`src/rtl/counter_pkg.sv`:
```
// Shared types for the programmable counter tiles: count modes, FSM states
// and count-direction constants.
package counter_pkg;

    typedef enum logic [1:0] {
        MODE_WRAP    = 2'd0,
        MODE_SAT     = 2'd1,
        MODE_ONESHOT = 2'd2
    } mode_t;

    typedef enum logic [1:0] {
        ST_IDLE = 2'd0,
        ST_RUN  = 2'd1,
        ST_DONE = 2'd2
    } state_t;

    localparam logic DIR_UP   = 1'b1;
    localparam logic DIR_DOWN = 1'b0;

    // The reserved encoding 3 counts exactly like WRAP.
    function automatic mode_t decode_mode(input logic [1:0] m);
        case (m)
            2'd1:    return MODE_SAT;
            2'd2:    return MODE_ONESHOT;
            default: return MODE_WRAP;
        endcase
    endfunction

endpackage

```
`src/rtl/counter_prescaler.sv`:
```
// Clock-enable divider: one tick every PRESCALE cycles while active.
// Only built into prog_updown_counter when COUNTER_PRESCALE_EN is defined.
module counter_prescaler #(
    parameter int PRESCALE = 4
) (
    input  logic clk,
    input  logic reset,
    input  logic active,
    input  logic clr,
    output logic tick
);

    // A divide-by-1 still needs one flop so the vector is never zero-width.
    localparam int PW = (PRESCALE > 1) ? $clog2(PRESCALE) : 1;
    localparam logic [PW-1:0] LAST = PW'(PRESCALE - 1);

    logic [PW-1:0] cnt;

    assign tick = active && (cnt == LAST);

    always_ff @(posedge clk or posedge reset) begin
        if (reset) begin
            cnt <= '0;
        end else if (clr || !active || tick) begin
            cnt <= '0;
        end else begin
            cnt <= cnt + PW'(1);
        end
    end

endmodule

```
`src/rtl/prog_updown_counter.sv`:
```
// Programmable up/down counter with WRAP / SAT / ONESHOT modes, compare
// flag and terminal-count pulse. COUNTER_PRESCALE_EN adds a tick prescaler.
module prog_updown_counter
    import counter_pkg::*;
#(
    parameter int WIDTH    = 8,
    parameter int MAX_VAL  = 2**WIDTH - 1,
    parameter int PRESCALE = 4
) (
    input  logic             clk,
    input  logic             reset,
    input  logic             en,
    input  logic             clear,
    input  logic             load,
    input  logic [WIDTH-1:0] load_val,
    input  logic             dir,
    input  logic [1:0]       mode,
    input  logic [WIDTH-1:0] cmp_val,
    output logic [WIDTH-1:0] count,
    output logic             tc,
    output logic             cmp_match,
    output logic             running,
    output state_t           state_dbg
);

    localparam logic [WIDTH-1:0] MAX_C = WIDTH'(MAX_VAL);

    state_t           state;
    mode_t            eff_mode;
    logic             tick;
    logic             step;
    logic             at_bound;
    logic             hit_bound;
    logic [WIDTH-1:0] boundary;
    logic [WIDTH-1:0] next_count;
    logic             next_tc;

`ifdef COUNTER_PRESCALE_EN
    counter_prescaler #(
        .PRESCALE(PRESCALE)
    ) u_prescaler (
        .clk    (clk),
        .reset  (reset),
        .active (state == ST_RUN && en),
        .clr    (clear || load),
        .tick   (tick)
    );
`else
    localparam int unused_prescale = PRESCALE;
    assign tick = 1'b1;
`endif

    assign running   = (state == ST_RUN);
    assign state_dbg = state;

    always_comb begin
        eff_mode   = decode_mode(mode);
        boundary   = (dir == DIR_UP) ? MAX_C : '0;
        at_bound   = (count == boundary);
        step       = (state == ST_RUN) && en && tick && !load && !clear;
        next_count = count;
        next_tc    = 1'b0;
        if (clear) begin
            next_count = '0;
        end else if (load) begin
            next_count = (load_val > MAX_C) ? MAX_C : load_val;
        end else if (step) begin
            if (at_bound) begin
                if (eff_mode == MODE_WRAP) begin
                    next_count = (dir == DIR_UP) ? '0 : MAX_C;
                end
            end else begin
                next_count = (dir == DIR_DOWN) ? count - WIDTH'(1) : count + WIDTH'(1);
            end
        end
        hit_bound = step && (next_count == boundary);
        // WRAP flags the wrap itself; SAT/ONESHOT flag the arrival only.
        if (eff_mode == MODE_WRAP) begin
            next_tc = step && at_bound;
        end else begin
            next_tc = hit_bound && !at_bound;
        end
    end

    always_ff @(posedge clk or posedge reset) begin
        if (reset) begin
            state     <= ST_IDLE;
            count     <= '0;
            tc        <= 1'b0;
            cmp_match <= 1'b0;
        end else begin
            count     <= next_count;
            tc        <= next_tc;
            cmp_match <= (next_count == cmp_val);
            if (clear) begin
                state <= ST_IDLE;
            end else begin
                case (state)
                    ST_IDLE: if (en) state <= ST_RUN;
                    ST_RUN: begin
                        if (!en) begin
                            state <= ST_IDLE;
                        end else if (eff_mode == MODE_ONESHOT && hit_bound) begin
                            state <= ST_DONE;
                        end
                    end
                    ST_DONE: begin
                        if (load || (eff_mode != MODE_ONESHOT && en)) begin
                            state <= ST_RUN;
                        end
                    end
                    default: state <= ST_IDLE;
                endcase
            end
        end
    end

endmodule

```
`config.mk`:
```
export PLATFORM = ihp-sg13g2
export DESIGN_NAME = prog_updown_counter
export DESIGN_NICKNAME = d
export VERILOG_FILES = /design/src/rtl/counter_pkg.sv /design/src/rtl/counter_prescaler.sv /design/src/rtl/prog_updown_counter.sv
export SDC_FILE = /design/constraint.sdc
export NUM_CORES = 1
export LEC_CHECK = 0
export BUFFER_PORTS_ARGS = -buffer_cell sg13g2_buf_2
export CORE_MARGIN = 24
export CORE_UTILIZATION = 30
export DETAILED_ROUTE_END_ITERATION = 6
export GPL_TIMING_DRIVEN = 0
export PLACE_DENSITY = 0.48
export SYNTH_ARGS = -nofsm -noshare
export SYNTH_HDL_FRONTEND = slang
export SYNTH_HIERARCHICAL = 1
export SYNTH_SLANG_ARGS = --single-unit
```
`constraint.sdc`:
```
create_clock -name clk -period 1.8 [get_ports clk]
set_input_delay 0 -clock clk [delete_from_list [all_inputs] [get_ports clk]]
set_output_delay 0 -clock clk [all_outputs]
set_load 0.01 [all_outputs]
```
Word level (Yosys, flattened, before mapping)
Index checks and enable logic that the tools add are counted.
{"block": "word_totals", "ff_bits": 12, "out_inout_bits": 13, "wordCells": 49}
{"block": "classes", "addsub": 2, "eq_ne": 12, "mux": 16, "n_reduce_logical": 15}
{"operator": "8-bit 2-to-1 mux", "n": 8}
{"operator": "8-bit equality test", "n": 3}
{"operator": "2-bit 2-to-1 mux", "n": 5}
{"operator": "8-bit by 1-bit adder with 8-bit output, second input constant", "n": 1}
{"operator": "1-bit logical AND", "n": 8}
{"operator": "8-bit by 1-bit subtractor with 8-bit output, second input constant", "n": 1}
{"operator": "2-bit equality test, second input constant", "n": 3}
{"operator": "3-bit != test, second input constant", "n": 2}
{"operator": "2-bit one-hot mux with 3 select lines", "n": 1}
{"operator": "2-bit by 1-bit equality test with 1-bit output, second input constant", "n": 2}
{"operator": "2-bit zero test", "n": 2}
{"operator": "4-bit by 3-bit != test with 1-bit output, second input constant", "n": 1}
{"operator": "2-bit one-hot mux with 2 select lines", "n": 1}
{"operator": "1-bit zero test", "n": 3}
{"operator": "3-bit AND reduction", "n": 1}
{"operator": "2-bit != test, second input constant", "n": 1}
{"operator": "1-bit logical OR", "n": 1}
{"operator": "1-bit 2-to-1 mux", "n": 1}

Depth between registers and ports, before layout
{"block": "depth", "ltp_word": 15, "ltp_mapped": 10}

Least setup slack after synthesis
OpenSTA, ideal clock, no wires.
{"block": "synth_path", "path_kind": "reg-to-reg", "start": "reg count[3]", "end": "reg state[1], in the netlist state_dbg[1]", "setup_time_ns": 0.117, "t_arrival_ns": 1.460, "required_ns": 1.683, "slack_ns": 0.223, "stages_incl_launch_ff": 9, "cell_sequence": "dfrbpq_1 > and4_2 > a22oi_1 > nor4_2 > nor4_2 > or4_1 > nor3_2 > a21o_1 > a21o_1"}
{"block": "synth_between", "elab_chain_len": 11}
{"element": "from (decl)", "line": "prog_updown_counter.sv:19", "text": "output logic [WIDTH-1:0] count,"}
{"element": "from (signal assigned)", "line": "prog_updown_counter.sv:92", "text": "count <= next_count;"}
{"element": "8-bit by 1-bit subtractor with 8-bit output or 8-bit by 1-bit adder with 8-bit output (tied branches)", "line": "prog_updown_counter.sv:73", "text": "next_count = (dir == DIR_DOWN) ? count - WIDTH'(1) : count + WIDTH'(1);"}
{"element": "8-bit 2-to-1 mux", "line": "prog_updown_counter.sv:73"}
{"element": "8-bit 2-to-1 mux", "line": "prog_updown_counter.sv:68", "text": "if (at_bound) begin"}
{"element": "8-bit 2-to-1 mux *", "line": "prog_updown_counter.sv:67", "text": "end else if (step) begin"}
{"element": "8-bit 2-to-1 mux *", "line": "prog_updown_counter.sv:65", "text": "end else if (load) begin"}
{"element": "8-bit 2-to-1 mux *", "line": "prog_updown_counter.sv:63", "text": "if (clear) begin"}
{"element": "via next_count[3]", "line": "prog_updown_counter.sv:35", "text": "logic [WIDTH-1:0] next_count;"}
{"element": "8-bit equality test *", "line": "prog_updown_counter.sv:76", "text": "hit_bound = step && (next_count == boundary);"}
{"element": "1-bit logical AND *", "line": "prog_updown_counter.sv:76"}
{"element": "1-bit logical AND *", "line": "prog_updown_counter.sv:103", "text": "end else if (eff_mode == MODE_ONESHOT && hit_bound) begin"}
{"element": "4-bit by 3-bit != test with 1-bit output (no line) *"}
{"element": "3-bit AND reduction (no line) *"}
{"element": "to (signal assigned)", "line": "prog_updown_counter.sv:102", "text": "state <= ST_IDLE;"}
{"element": "to (signal assigned)", "line": "prog_updown_counter.sv:104", "text": "state <= ST_DONE;"}
{"element": "to (signal assigned)", "line": "prog_updown_counter.sv:109", "text": "state <= ST_RUN;"}
{"element": "to (decl)", "line": "prog_updown_counter.sv:28", "text": "state_t state;"}
Mark *: on every way through the listed nets, which the timed path passes. The rest lies on a longest branch.
A chain may end at the register's enable or synchronous reset.

Worst setup path in the final report
{"block": "layout_path", "start": "reg count[3]", "end": "reg state[1], in the netlist state_dbg[1]"}
{"block": "layout_between", "elab_chain_len": 11}
{"element": "8-bit by 1-bit subtractor with 8-bit output or 8-bit by 1-bit adder with 8-bit output (tied branches)", "line": "prog_updown_counter.sv:73"}
{"element": "8-bit 2-to-1 mux", "line": "prog_updown_counter.sv:73"}
{"element": "8-bit 2-to-1 mux *", "line": "prog_updown_counter.sv:68"}
{"element": "8-bit 2-to-1 mux *", "line": "prog_updown_counter.sv:67"}
{"element": "8-bit 2-to-1 mux *", "line": "prog_updown_counter.sv:65"}
{"element": "8-bit 2-to-1 mux *", "line": "prog_updown_counter.sv:63"}
{"element": "via next_count[4]", "line": "prog_updown_counter.sv:35"}
{"element": "8-bit equality test *", "line": "prog_updown_counter.sv:76"}
{"element": "1-bit logical AND *", "line": "prog_updown_counter.sv:76"}
{"element": "1-bit logical AND *", "line": "prog_updown_counter.sv:103"}
{"element": "4-bit by 3-bit != test with 1-bit output (no line) *"}
{"element": "3-bit AND reduction (no line) *"}
Marked as above.

==> flow_summary.json <==
{
  "max_cap_viol_count": 0,
  "endpoint": "state_dbg[1]$_DFFE_PP0P_",
  "drt-wirelength-per-cell_um": 26.6,
  "via_per_inst": 6.37,
  "cts_made_buffers": 3,
  "drv_fanout": 0,
  "synth_seq_cells": 12,
  "cts_hold_buf": 0,
  "antennaDiodeCount": 0,
  "slew_headroom_pct": 91.4,
  "ys_top_cells_by_area": "dfrbpq_1 (24%), a21oi_1 (5.1%), o21ai_1 (5.1%), a221oi_1 (4.1%), nor2_1 (4.1%)",
  "cts_root_buffer": "buf_4",
  "antenna_found_initial": 0,
  "drc": 0,
  "clk_latency_ns": 0.17,
  "slew_viol_final": 0,
  "seq_area_um2": 601,
  "min_path_type": "primary input to register",
  "core_area_um2": 7890,
  "synth_area_per_cell_um2": 13.1,
  "synth_fp_nets": 214,
  "synth.yosys.warnings": 3,
  "hold_viol": 0,
  "ant_nets": 0,
  "fin_util_pct": 41.6,
  "tightest_slew_ns": 0.216,
  "synth_top_area_share_pct": 23.6,
  "place.gp.congestion": 0.500,
  "synthDistinctLibCells": 35,
  "area_growth_pct": 31.5,
  "wl_metal4_um": 350,
  "fin_crit_sh_pct": 99.4,
  "synth_top_area_cell": "dfrbpq_1",
  "fillers": 537,
  "layout_min_cycle_time_ns": 1.79,
  "io_buffer_count": 35,
  "routed-wl-metal3_um": 3340,
  "cts_sinks": 12,
  "cp_slowest_stage_delay_ns": 0.21,
  "wl_metal2_um": 3440,
  "drt_first_pass_iters": 4,
  "crit-reg2reg-capture": "state_dbg[1]$_DFFE_PP0P_",
  "post-place-cells": 239,
  "die_w_um": 139,
  "ios": 37,
  "cts-htree-levels": 1,
  "synth.top_cells.by_count": "a21oi_1 (14), nor2_1 (14), o21ai_1 (14)",
  "crit_path_top_delay_cell": "or4_1",
  "clk_path_buf_depth": 2,
  "irDropWorstVdd_v": 0.00196,
  "p_leak_nw": 300,
  "worstPathCellList": "buf_8, and4_2, buf_1, mux2_2, a21oi_1, a221oi_1, buf_2, buf_2, or4_1, nor3_2, a21o_1, a21o_1",
  "startpoint": "count[3]$_DFF_PP0_",
  "rsz0062_at_grt": "yes",
  "fin_skew_ns": 0.00130,
  "clk_pin_slew_ns": 0.04,
  "max_freq_ghz": 0.559,
  "crit_cells": 12,
  "multiInputGateArea_um2": 1790,
  "grt_use_total_pct": 4.89,
  "taps": 0,
  "grt_pass1_vias": 1707,
  "wirelength_um": 7120,
  "outcome": "complete, no violations",
  "cts_tree": "built",
  "via_count": 1708,
  "rrSetupSlack_ns": 0.01,
  "r2r_cells": 12,
  "fin_nets": 294,
  "grt_overflow": 0,
  "place_area_um2": 2910,
  "synth.yosys.seq_area_share_pct": 23.6,
  "synth_flop_cell": "dfrbpq_1",
  "cp_data_arrival_time_ns": 1.84,
  "worstPathRequired_ns": 1.85,
  "die_area_um2": 19400,
  "final_area_um2": 3280,
  "grt_pass1_wl_um": 10900,
  "setup_viol": 0,
  "power.density_nw_per_um2": 241,
  "end_kind": "register",
  "critPathTopFamily": "compound AO/OA/AOI/OAI gates",
  "syn_inst": 190,
  "synth_area_um2": 2490,
  "first_iter_violations": 183,
  "worst-path-max-fanout": 7,
  "timing_worst_setup_path_type": "register to register",
  "drive_gt1_share_pct": 29.5,
  "r2r-start": "count[3]$_DFF_PP0_",
  "start_util_pct": 31.6,
  "grt_max_degree": 9,
  "cp-start-kind": "register",
  "rows": 23,
  "path_buf_inv": 4,
  "final_cells": 268,
  "dp_hpwl_um": 5710,
  "dieHeight_um": 139
}
## registers in the layout, indices dropped and copies added (netlist names)
| register | cells |
|---|---|
| cmp_match | 1 |
| count | 8 |
| state_dbg | 2 |
| tc | 1 |
## stage by stage
stage                     hold WS [ns]   TNS [ns]  total power, mW  setup slack (ns)
final                           0.0377          0            0.790            0.0103
after global routing            0.0434     -0.179            0.831           -0.0632
after CTS                       0.0305  -0.000362            0.762         -0.000362
after detailed placement         0.210     -0.529            0.635            -0.146
after global placement           0.208     -0.589            0.628            -0.182
after floorplan                  0.137          0            0.551             0.223
## final cells by class
class	count	area share (%)
buffer	10	2.88
sequential	12	18.3
timing repair buffer	76	21.1
inverter	10	1.66
multi-input combinational	157	54.7
clock buffer	3	1.33
## worst min-delay path: cells and delay by family
kind	cells	cell delay (ns)
buf+inv	1	0.06
simple gates	1	0.04
xor+xnor	1	0.08
## per-layer routing
layer / GRT usage [%] / share of wire [%] / vias up
Metal2: 11.4 / 48 / 793
Metal4: 0.166 / 4.9 / 0
Metal3: 8.32 / 47 / 53
Metal1: - / - / 862
Metal5: 0 / 0 / -
## where the power goes
part           total, mW  switching (mW)  internal (mW)
combinational      0.275           0.141          0.134
sequential         0.402          0.0178          0.384
clock              0.114          0.0523         0.0612
total              0.790           0.211          0.579
## cells by family after synthesis
logic type | Yosys count | share of synthesized area (%)
muxes | 6 | 4.51
DFF | 12 | 23.6
buffers and inverters | 21 | 6.55
and+or+nand+nor | 90 | 37.4
xor gates and xnor gates | 13 | 7.57
AOI/OAI and AO/OA | 48 | 20.4
## worst min path at each step
stage                from             endpoint  slack (ns)  cells after the start
2_1_floorplan  cmp_val[2]  cmp_match$_DFF_PP0_        0.14                      2
3_3_place_gp   cmp_val[2]  cmp_match$_DFF_PP0_        0.21                      3
3_5_place_dp   cmp_val[2]  cmp_match$_DFF_PP0_        0.21                      3
4_1_cts        cmp_val[2]  cmp_match$_DFF_PP0_        0.03                      3
5_1_grt        cmp_val[2]  cmp_match$_DFF_PP0_        0.04                      3
6_report       cmp_val[2]  cmp_match$_DFF_PP0_        0.04                      3
## what timing repair did
item	CTS	global route
pin swaps	7	17
resized for setup	12	17
setup buffers	4	24
endpoints found under the setup margin	4	4
## cells in the final DEF (no fill, tap or decap), types with 2 or more instances in the layout
cell type	instances
nor3_1	9
nand2_1	8
and3_1	3
nor2b_1	5
nand2_2	3
buf_8	4
nand4_1	3
nor4_1	2
or2_1	2
nand2b_1	5
buf_2	45
nand3b_1	2
inv_1	10
dfrbpq_1	5
mux2_2	2
nand3_1	7
a22oi_1	7
a21oi_1	13
buf_4	5
xnor2_1	7
or3_1	6
dfrbpq_2	7
xor2_1	6
and2_1	4
nor4_2	7
buf_1	35
or4_1	3
a221oi_1	7
mux2_1	4
a21o_1	6
o21ai_1	14
nor2_1	13
and4_1	3
Power figures use the tool's default switching activity.
